$ cat src/rtl/alu_sequencer.sv
// Sequencer that feeds an external 8-bit ALU from an 8x8 register file: load-immediate or READ/EXEC/WB ops.
// Optional "zero" result flag output is built only when ALU_SEQ_ZERO_FLAG_EN is defined.
module alu_sequencer #(
    parameter int unsigned EXEC_CYCLES = 1
) (
    input  logic       clk,
    input  logic       rst,
    input  logic       cmd_valid,
    output logic       cmd_ready,
    input  logic       cmd_ld,
    input  logic [3:0] cmd_op,
    input  logic [2:0] cmd_dst,
    input  logic [2:0] cmd_srca,
    input  logic [2:0] cmd_srcb,
    input  logic [7:0] cmd_imm,
    output logic [7:0] alu_a,
    output logic [7:0] alu_b,
    output logic [3:0] alu_op,
    input  logic [7:0] alu_out,
    input  logic [2:0] rd_addr,
    output logic [7:0] rd_data,
    output logic       busy,
    output logic       done,
    output logic [7:0] result
`ifdef ALU_SEQ_ZERO_FLAG_EN
    ,
    output logic       zero
`endif
);
    typedef enum logic [1:0] {
        IDLE = 2'd0,
        READ = 2'd1,
        EXEC = 2'd2,
        WB   = 2'd3
    } state_t;

    localparam logic [3:0] EXEC_LAST = 4'(EXEC_CYCLES - 32'd1);

    state_t          state_q, state_d;
    logic [3:0]      cnt_q, cnt_d;
    logic [7:0][7:0] regs_q, regs_d;
    logic [7:0]      alu_a_q, alu_a_d;
    logic [7:0]      alu_b_q, alu_b_d;
    logic [3:0]      alu_op_q, alu_op_d;
    logic [7:0]      result_q, result_d;
    logic            done_q, done_d;
    logic [2:0]      dst_q, dst_d;
    logic [2:0]      srca_q, srca_d;
    logic [2:0]      srcb_q, srcb_d;
    logic [3:0]      op_q, op_d;
`ifdef ALU_SEQ_ZERO_FLAG_EN
    logic            zero_q, zero_d;
    assign zero = zero_q;
`endif

    assign cmd_ready = (state_q == IDLE) && !rst;
    assign busy      = (state_q != IDLE);
    assign done      = done_q;
    assign result    = result_q;
    assign alu_a     = alu_a_q;
    assign alu_b     = alu_b_q;
    assign alu_op    = alu_op_q;
    assign rd_data   = regs_q[rd_addr];

    // Next-state, register-file and output computation.
    always_comb begin
        state_d  = state_q;
        cnt_d    = cnt_q;
        regs_d   = regs_q;
        alu_a_d  = alu_a_q;
        alu_b_d  = alu_b_q;
        alu_op_d = alu_op_q;
        result_d = result_q;
        done_d   = 1'b0;
        dst_d    = dst_q;
        srca_d   = srca_q;
        srcb_d   = srcb_q;
        op_d     = op_q;
`ifdef ALU_SEQ_ZERO_FLAG_EN
        zero_d   = zero_q;
`endif
        case (state_q)
            IDLE: begin
                if (cmd_valid && cmd_ready) begin
                    if (cmd_ld) begin
                        regs_d[cmd_dst] = cmd_imm;
                        result_d        = cmd_imm;
                        done_d          = 1'b1;
`ifdef ALU_SEQ_ZERO_FLAG_EN
                        zero_d          = (cmd_imm == 8'h00);
`endif
                    end else begin
                        dst_d   = cmd_dst;
                        srca_d  = cmd_srca;
                        srcb_d  = cmd_srcb;
                        op_d    = cmd_op;
                        state_d = READ;
                    end
                end else begin
                    state_d = IDLE;
                end
            end
            READ: begin
                // Operands are captured here, before any writeback, so dst may alias a source.
                alu_a_d  = regs_q[srca_q];
                alu_b_d  = regs_q[srcb_q];
                alu_op_d = op_q;
                cnt_d    = 4'd0;
                state_d  = EXEC;
            end
            EXEC: begin
                if (cnt_q == EXEC_LAST) begin
                    cnt_d   = 4'd0;
                    state_d = WB;
                end else begin
                    cnt_d = cnt_q + 4'd1;
                end
            end
            WB: begin
                regs_d[dst_q] = alu_out;
                result_d      = alu_out;
                done_d        = 1'b1;
`ifdef ALU_SEQ_ZERO_FLAG_EN
                zero_d        = (alu_out == 8'h00);
`endif
                state_d       = IDLE;
            end
            default: begin
                state_d = IDLE;
            end
        endcase
    end

    // State and datapath registers with synchronous reset.
    always_ff @(posedge clk) begin
        if (rst) begin
            state_q  <= IDLE;
            cnt_q    <= 4'd0;
            regs_q   <= '0;
            alu_a_q  <= 8'h00;
            alu_b_q  <= 8'h00;
            alu_op_q <= 4'd0;
            result_q <= 8'h00;
            done_q   <= 1'b0;
            dst_q    <= 3'd0;
            srca_q   <= 3'd0;
            srcb_q   <= 3'd0;
            op_q     <= 4'd0;
`ifdef ALU_SEQ_ZERO_FLAG_EN
            zero_q   <= 1'b0;
`endif
        end else begin
            state_q  <= state_d;
            cnt_q    <= cnt_d;
            regs_q   <= regs_d;
            alu_a_q  <= alu_a_d;
            alu_b_q  <= alu_b_d;
            alu_op_q <= alu_op_d;
            result_q <= result_d;
            done_q   <= done_d;
            dst_q    <= dst_d;
            srca_q   <= srca_d;
            srcb_q   <= srcb_d;
            op_q     <= op_d;
`ifdef ALU_SEQ_ZERO_FLAG_EN
            zero_q   <= zero_d;
`endif
        end
    end
endmodule

$ cat config.mk
export PLATFORM = ihp-sg13g2
export DESIGN_NAME = alu_sequencer
export DESIGN_NICKNAME = d
export VERILOG_FILES = /design/src/rtl/alu_sequencer.sv
export SDC_FILE = /design/constraint.sdc
export NUM_CORES = 1
export LEC_CHECK = 0
export BUFFER_PORTS_ARGS = -buffer_cell sg13g2_buf_4
export CAP_MARGIN = 10
export CORE_UTILIZATION = 45
export DETAILED_ROUTE_END_ITERATION = 7
export GPL_ROUTABILITY_DRIVEN = 0
export GPL_TIMING_DRIVEN = 0
export PLACE_DENSITY = 0.77
export SLEW_MARGIN = 5
export SYNTH_ARGS = -nofsm -noshare
export SYNTH_HDL_FRONTEND = slang
export SYNTH_SLANG_ARGS = --single-unit
$ cat constraint.sdc
create_clock -name clk -period 1.5 [get_ports clk]
set_input_delay 0.375 -clock clk [delete_from_list [all_inputs] [get_ports clk]]
set_output_delay 0.375 -clock clk [all_outputs]
set_load 0.02 [all_outputs]
==> results of run 1 <==
-- cell usage after synthesis, drive strengths merged, types with 2 or more instances --
cell,instances,area [sq um]
nand3,71,644
nor2,61,443
nand2,42,305
o21ai,2,18.1
nor4,19,207
nand4,67,729
or3,8,102
mux2,80,1450
a21o,9,114
nand2b,8,72.6
nor2b,87,789
a21oi,84,762
buf,117,1040
a22oi,3,32.5
or2,10,90.7
inv,12,65.3
dfrbpq,112,5490
nor3,9,88.9
and2,6,54.4
nand3b,2,25.4
mux4,48,1830
-- registers in the layout, summed over array words and instances, names as in the netlist --
signal,count
regs_q,64
alu_a,8
alu_b,8
result,8
alu_op,4
cnt_q,4
op_q,4
dst_q,3
srca_q,3
srcb_q,3
state_q,2
done,1
-- logic make-up after synthesis --
kind of cell / after synthesis
simple gates: 391
buf+inv: 129
mux: 128
flops: 112
compound gates: 98
other cells: 1
-- critical path, cell delays in order --
cell     delay [ns]
buf_4          0.08
buf_2          0.09
buf_1          0.17
buf_1          0.22
buf_1          0.26
buf_1          0.16
buf_1          0.21
a21oi_1        0.07
-- power groups by stage --
stage | logic (mW) | clock network (mW) | registers [mW]
floorplan | 0.478 | 0 | 4.21
global placement | 0.723 | 0 | 4.19
detailed placement | 0.797 | 0 | 4.19
CTS | 0.820 | 2.50 | 4.15
global route | 0.918 | 2.60 | 4.16
finish | 0.864 | 2.48 | 4.15
-- per-layer routing --
layer	up-vias	wire length, um
Metal5	-	671
Metal3	559	16900
Metal4	56	4050
Metal1	3640	-
Metal2	3444	17600
-- final cells by class --
cell class | instances | area, sq um | area share [%]
buffer | 117 | 1100 | 6.26
multi-input combinational | 617 | 7800 | 44.3
clock buffer | 17 | 749 | 4.26
sequential | 112 | 5490 | 31.2
tie | 112 | 813 | 4.62
inverter | 12 | 65.3 | 0.371
timing repair buffer | 136 | 1580 | 8.99
-- path summary, 6_finish.rpt --
check	end	slack, ns	depth (start not counted)
max	op_q[2]$_SDFFE_PP0P_	0.03	8
min	op_q[1]$_SDFFE_PP0P_	0.24	3
max reg2reg	regs_q[31]$_SDFFE_PP0P_	0.03	8
min reg2reg	alu_op[1]$_SDFFE_PP0P_	0.29	2
-- timing repair --
| item | in CTS | in global routing |
|---|---|---|
| resized for setup | 38 | 31 |
| setup endpoints to repair | 59 | 70 |
| pin swaps | 0 | 4 |
-- per-stage QoR --
step	total power, mW	hold WS (ns)	util, %	std cells
floorplan	4.69	0.273	-	970
global placement	4.91	0.283	51.5	1022
detailed placement	4.99	0.289	53.4	1106
CTS	7.47	0.214	56.3	1123
global route	7.67	0.207	56.9	1123
finish	7.49	0.238	56.9	1123
==> results_dict.tcl, run 1 <==
set metrics [dict create \
    arrival_ns 1.64 \
    grt_pass1_vias 7679 \
    final.period_utilization_pct 97.7 \
    fp.dieH_um 214 \
    avgSynthCellArea_sq_um 16.7 \
    ys_seq_area_share_pct 38.2 \
    sw_frac_of_total_pct 18.4 \
    power.internal_mw 6.11 \
    synth_cell_types 27 \
    setup.worst_path.end_class "register" \
    vias 7699 \
    yosysWarnings 1 \
    synth_comb_area_leader "simple AND/OR/NAND/NOR gates" \
    grt_util_metal4_pct 1.47 \
    synth_xor_area_share_pct 0 \
    seqPwrFrac_pct 55.4 \
    cts-hold-fix-buffers 0 \
    io_buffers 52 \
    slew_headroom_pct 88.1 \
    path_max_fanout 8 \
    cts.sink_count 112 \
    min_period_ns 1.47 \
    rsz0062_at_grt "no" \
    max_freq_mhz 682 \
    htree_levels 4 \
    mostFrequentLayoutCells "buf_1, tiehi, dfrbpq_1" \
    drt_wl_total_mm 39.2 \
    ir_worst_vdd_mv 6.74 \
    grt_max_degree 17 \
    drtIter0Drc 822 \
    combPwrFrac_pct 11.5 \
    drc 0 \
    stdcell_area_sq_um 17600 \
    worst_hold_path_type "input pin to register" \
    synthFlopType "dfrbpq_1" \
    synthMuxAreaShare_pct 22.8 \
    place.detailed.hpwl_mm 31.5 \
    timing.max_cap.violations 0 \
    ant_nets 0 \
    core_sq_um 31000 \
    ys_ff_latch 112 \
    setup-violations-final 0 \
    syn_inst 859 \
    leakage_nw 937 \
    drive_above_1_share_pct 14.9 \
    status "finished, violations left" \
    worstPathRequired_ns 1.68 \
    grt_pass1_wl_mm 58.1 \
    viasPerCell 6.86 \
    setup_ws_ns 0.0339 \
    finalHoldViolations 0 \
    place_area_sq_um 16500 \
    die_w_um 214 \
    grt_use_metal2_pct 27.6 \
    pwr-share-clk_pct 33.0 \
    worst_slew_pin_slew_ns 0.298 \
    finClkSkew_ns 0.00655 \
    powerDensity_nw_per_um2 426 \
    maxSlewViolCount 0 \
    taps 0 \
    gr-usage-all-layers_pct 11.5 \
    busiest_layer "Metal2" \
    hp-start "cmd_op[1]" \
    clock_latency_ns 0.31 \
    max-clock-path-buffers 2 \
    drv_fanout 1 \
    grt_use_metal3_pct 17.7 \
    post-place-ws_ns -0.403 \
    rows 46 \
    synth_compound_area_share_pct 6.45 \
    drtPass1Iterations 5 \
    die_area_sq_um 45700 \
    crit_path_start_kind "input pin" \
    root_buffer "buf_8" \
    io_pins 75 \
    nNetsFinal 1161 \
    tns_ns 0 \
    cts_setup_buffers 0 \
    cp-startpoint "rst" \
    violations "max-fanout violations" \
    antenna_found_initial 0 \
    cts_buffers 17 \
    switching_power_mw 1.38 \
    grt_overflow 0 \
    start_util_pct 46.4 \
    n_antenna_cell 0 \
    synth_area_sq_um 14400 \
    n_fill_cell 1643 \
    synth-simple-area-share_pct 24.8 \
    syn_to_final_growth_pct 22.5 \
    final_common_cell "buf_1" \
    cts_tree "done" \
    r2r-start "state_q[1]$_SDFFE_PP0P_" \
    path_class "input pin to register" \
    path_clk_slew_ns 0.03 \
    wl_per_cell_um 34.9 \
]
(Power assumes the default switching activity.)
==> run 2: changes to the inputs <==
--- a/config.mk
+++ b/config.mk
@@ -5,13 +5,13 @@
 export SDC_FILE = /design/constraint.sdc
 export NUM_CORES = 1
 export LEC_CHECK = 0
-export BUFFER_PORTS_ARGS = -buffer_cell sg13g2_buf_4
+export BUFFER_PORTS_ARGS = -buffer_cell sg13g2_buf_2
 export CAP_MARGIN = 10
 export CORE_UTILIZATION = 45
 export DETAILED_ROUTE_END_ITERATION = 7
 export GPL_ROUTABILITY_DRIVEN = 0
 export GPL_TIMING_DRIVEN = 0
-export PLACE_DENSITY = 0.77
+export PLACE_DENSITY = 0.66
 export SLEW_MARGIN = 5
 export SYNTH_ARGS = -nofsm -noshare
 export SYNTH_HDL_FRONTEND = slang
==> results_dict.tcl, run 2 (same netlist as run 1, synthesis figures left out) <==
set metrics [dict create \
    drv_fanout 1 \
    path_clk_slew_ns 0.03 \
    cts_tree "done" \
    drt_wl_total_mm 40.0 \
    place.detailed.hpwl_mm 32.4 \
    crit_path_start_kind "input pin" \
    drtPass1Iterations 5 \
    regMostFlops "regs_q" \
    timing.max_cap.violations 0 \
    ant_nets 0 \
    cp_slowest_stage_delay_ns 0.22 \
    critPathTopFamily "multiplexers" \
    largest_register_ff_count 64 \
    nNetsFinal 1162 \
    arrival_ns 1.08 \
    wl_per_cell_um 35.6 \
    rows 46 \
    start_util_pct 46.4 \
    grt_pass1_wl_mm 58.8 \
    setup-violations-final 0 \
    hp-start "cmd_op[2]" \
    finClkSkew_ns 0.00655 \
    grt_max_degree 17 \
    slowest_stage "mux4_1" \
    die_w_um 214 \
    busiest_layer "Metal2" \
    drtIter0Drc 748 \
    final.period_utilization_pct 96.8 \
    total_power_mw 7.51 \
    path_cells "buf_8, buf_8, buf_16, mux4_1, mux2_1, buf_8" \
    mostFrequentLayoutCells "tiehi, buf_2, dfrbpq_1" \
    grt_pass1_vias 7618 \
    crit_buf_inv 4 \
    cts-hold-fix-buffers 0 \
    die_area_sq_um 45700 \
    n_antenna_cell 0 \
    max-clock-path-buffers 2 \
    min_period_ns 1.45 \
    grt_util_metal4_pct 1.30 \
    maxSlewViolCount 0 \
    grt_overflow 0 \
    io_pins 75 \
    cts_buffers 17 \
    io_buffers 52 \
    cp-startpoint "rd_addr[0]" \
    powerDensity_nw_per_um2 430 \
    crit_top_cell "buf_8" \
    drc 0 \
    tns_ns 0 \
    slew_headroom_pct 87.7 \
    r2r-start "state_q[0]$_SDFFE_PP0P_" \
    path_class "input pin to primary output" \
    finalHoldViolations 0 \
    antenna_found_initial 0 \
    taps 0 \
    ir_worst_vdd_mv 9.11 \
    final_common_cell "tiehi" \
    fp.dieH_um 214 \
    core_sq_um 31000 \
    n_fill_cell 1685 \
    worst_slew_pin_slew_ns 0.308 \
    clock_latency_ns 0.31 \
    cts.sink_count 112 \
    violations "max-fanout violations" \
    drive_above_1_share_pct 16.4 \
    gr-usage-all-layers_pct 11.8 \
    leakage_nw 940 \
    viasPerCell 6.82 \
    grt_use_metal2_pct 27.3 \
    status "finished, violations left" \
    path_max_fanout 8 \
    root_buffer "buf_8" \
    worst_hold_path_type "input pin to register" \
    setup.worst_path.end_class "primary output" \
    grt_use_metal3_pct 19.4 \
    vias 7669 \
    syn_to_final_growth_pct 21.5 \
    max_freq_mhz 689 \
    worstPathRequired_ns 1.12 \
    htree_levels 4 \
]
==> run 2: cell count changes in the layout (fill, tap and decap cells not counted) <==
cell,change
buf_4,-55
a21oi_1,-9
buf_2,+56
buf_1,-6
a21oi_2,+9
buf_8,+6
nor2b_2,+1
nor2b_1,-1
==> run 2: cell type report <==
class	count	area [sq um]	area share [%]
repair buffers	137	1330	7.64
inverters	12	65.3	0.374
flip-flops and latches	112	5490	31.4
clock buffers	17	749	4.29
tie cells	112	813	4.65
plain buffers	117	1160	6.63
multi-input cells	617	7860	45.0
==> run 2: final timing paths <==
| kind | slack, ns | depth (start not counted) | to |
|---|---|---|---|
| setup / recovery | 0.05 | 6 | rd_data[6] |
| hold / removal | 0.24 | 3 | op_q[2]$_SDFFE_PP0P_ |
| setup reg to reg | 0.07 | 9 | regs_q[39]$_SDFFE_PP0P_ |
| hold reg to reg | 0.29 | 2 | alu_op[0]$_SDFFE_PP0P_ |
==> run 2: worst register-to-register path, stage delays in order (launching register included) <==
cell	delay (ns)
dfrbpq_2	0.20
buf_4	0.09
buf_8	0.09
nand2b_1	0.04
buf_1	0.11
buf_1	0.19
or2_1	0.13
a21o_1	0.10
buf_2	0.17
mux2_1	0.20
==> run 2: timing repair <==
item                                    4_1_cts  5_1_grt
pin swaps                                     1        6
resized for setup                            48       42
endpoints found under the setup margin       72       85
cloned                                        0        0
setup buffers                                 0        1
==> run 2: where the power goes <==
part	switching (mW)	internal, mW
Sequential	0.0222	4.13
Combinational	0.483	0.367
Clock	0.907	1.60
==> run 2: metrics by stage <==
stage | hold slack (ns) | instances | setup slack, ns | instance area [sq um] | utilization [%]
6_report | 0.237 | 1124 | 0.0481 | 17500 | 56.4
5_1_grt | 0.201 | 1124 | -0.00457 | 17500 | 56.4
4_1_cts | 0.204 | 1123 | 0.0000531 | 17200 | 55.7
3_5_place_dp | 0.289 | 1106 | -0.414 | 16300 | 52.5
3_3_place_gp | 0.280 | 1022 | -0.200 | 15700 | 50.6
2_1_floorplan | 0.273 | 970 | 0.0139 | 15200 | -
==> run 2: metal layers <==
metal   part of all wire, %  routed length (um)
Metal5                 0.89                 355
Metal4                  9.8                3920
Metal3                   46               18200
Metal2                   44               17500
==> run 3: changes to the inputs <==
==> constraint.sdc (replaced) <==
create_clock -name clk -period 1.2 [get_ports clk]
set_input_delay 0.06 -clock clk [delete_from_list [all_inputs] [get_ports clk]]
set_output_delay 0.06 -clock clk [all_outputs]
set_load 0.02 [all_outputs]
==> results_dict.tcl, run 3 (same netlist as run 1, synthesis figures left out) <==
set metrics [dict create \
    status "finished, violations left" \
    violations "max-fanout violations, negative setup slack" \
    switching_power_mw 1.76 \
    timing.max_cap.violations 0 \
    path_max_fanout 8 \
    grt_overflow 0 \
    core_sq_um 31000 \
    seqCellArea_sq_um 5490 \
    drtIter0Drc 633 \
    sw_frac_of_total_pct 18.5 \
    crit_path_start_kind "input pin" \
    io_pins 75 \
    drt_wl_total_mm 41.2 \
    start_util_pct 46.4 \
    n_antenna_cell 0 \
    powerDensity_nw_per_um2 510 \
    drc 0 \
    drtPass1Iterations 5 \
    crit_top_cell "buf_2" \
    worst_slew_pin_slew_ns 0.279 \
    die_area_sq_um 45700 \
    die_w_um 214 \
    io_buffers 52 \
    final_common_cell "tiehi" \
    root_buffer "buf_8" \
    grt_pass1_wl_mm 60.1 \
    leakage_nw 898 \
    worstPathRequired_ns 1.38 \
    viasPerCell 6.84 \
    vias 7843 \
    ir_worst_vdd_mv 13.9 \
    path_class "input pin to register" \
    cts_buffers 17 \
    power.internal_mw 7.75 \
    critPathTopFamily "buffers and inverters" \
    drive_above_1_share_pct 19.7 \
    cts_tree "done" \
    pwr-share-clk_pct 32.3 \
    finClkSkew_ns 0.00448 \
    taps 0 \
    drv_fanout 1 \
    path_cells "buf_2, buf_2, buf_2, buf_1, buf_2, buf_1, nand4_1, a21oi_2, mux2_1" \
    fp.dieH_um 214 \
    final.period_utilization_pct 105 \
    ant_nets 0 \
    htree_levels 4 \
    cts.sink_count 112 \
    grt_max_degree 17 \
    worst_hold_path_type "input pin to register" \
    syn_to_final_growth_pct 29.8 \
    crit_buf_inv 6 \
    multi_input_area_sq_um 7990 \
    slowest_stage "nand4_1" \
    path_clk_slew_ns 0.03 \
    nNetsFinal 1185 \
    maxSlewViolCount 0 \
    min_period_ns 1.26 \
    n_fill_cell 1593 \
    setup-violations-final 26 \
    mostFrequentLayoutCells "tiehi, dfrbpq_1, buf_1" \
    grt_pass1_vias 7839 \
    stdcell_area_sq_um 18700 \
    seqPwrFrac_pct 54.6 \
    rsz0062_at_grt "yes" \
    wl_per_cell_um 35.9 \
    cp_slowest_stage_delay_ns 0.23 \
    max_freq_mhz 793 \
    setup.worst_path.end_class "register" \
    place.detailed.hpwl_mm 32.3 \
    largest_register_ff_count 64 \
    arrival_ns 1.44 \
    setup_ws_ns -0.0609 \
    rows 46 \
    gr-usage-all-layers_pct 12.0 \
    regMostFlops "regs_q" \
    place_area_sq_um 16300 \
    finalHoldViolations 0 \
    clock_latency_ns 0.30 \
    combPwrFrac_pct 13.1 \
    total_power_mw 9.51 \
    slew_headroom_pct 88.9 \
    antenna_found_initial 0 \
    max-clock-path-buffers 2 \
]
==> run 3: changes by cell type in the layout (fill, tap and decap cells not counted), sizes merged <==
cell / change
dlygate4sd3: +12
buf: +11
==> run 3: path summary, 6_finish.rpt <==
check                           depth (start not counted)               startpoint                      end  slack, ns
worst max register to register                          9  state_q[1]$_SDFFE_PP0P_  regs_q[50]$_SDFFE_PP0P_      -0.05
worst max-delay path                                    9               cmd_dst[1]  regs_q[58]$_SDFFE_PP0P_      -0.06
worst min register to register                          2     op_q[2]$_SDFFE_PP0P_   alu_op[2]$_SDFFE_PP0P_       0.29
worst min-delay path                                    4                cmd_valid  state_q[0]$_SDFFE_PP0P_       0.07
==> run 3: power by group through the flow <==
| stage | logic (mW) | registers [mW] | clock network [mW] |
|---|---|---|---|
| 2_1_floorplan | 0.597 | 5.26 | 0 |
| 3_3_place_gp | 0.878 | 5.23 | 0 |
| 3_5_place_dp | 0.967 | 5.24 | 0 |
| 4_1_cts | 1.18 | 5.19 | 3.11 |
| 5_1_grt | 1.32 | 5.19 | 3.23 |
| 6_report | 1.24 | 5.19 | 3.08 |
==> run 3: per-stage QoR <==
stage | cells | util (%) | TNS (ns) | worst slack (ns) | hold slack [ns]
after floorplan | 970 | - | 0 | 0.0915 | 0.166
after global placement | 1022 | 50.5 | -2.56 | -0.101 | 0.232
after detailed placement | 1106 | 52.5 | -39.60 | -0.708 | 0.240
after CTS | 1147 | 59.4 | -0.539 | -0.0461 | 0.0266
after global routing | 1147 | 60.3 | -3.06 | -0.101 | 0.0845
final | 1147 | 60.3 | -0.416 | -0.0609 | 0.0746
==> run 3: final cells by class <==
type / count / share of cell area [%]
buffer: 107 / 7.46
clock buffer: 17 / 4.02
inverter: 12 / 0.360
multi-input combinational: 617 / 42.8
sequential: 112 / 29.4
tie: 112 / 4.36
timing repair buffer: 170 / 11.6
==> run 3: worst min-delay path, stage by stage <==
cell and delay [ns]:
buf_2 0.06, nor2b_1 0.10, nor2_1 0.07, nor4_1 0.04
==> run 3: what timing repair did <==
| item | 4_1_cts | 5_1_grt |
|---|---|---|
| hold buffers | 12 | 0 |
| pin swaps | 40 | 23 |
| resized for setup | 169 | 53 |
| cloned | 0 | 0 |
| setup buffers | 15 | 9 |
| hold endpoints to repair | 12 | 0 |
| endpoints found under the setup margin | 112 | 101 |
==> run 3: per-layer routing <==
layer | wire length [um] | GRT usage, % | part of all wire, %
Metal3 | 18300 | 19.5 | 45
Metal5 | 230 | 0 | 0.56
Metal4 | 4180 | 2.01 | 10
Metal2 | 18400 | 27.5 | 45
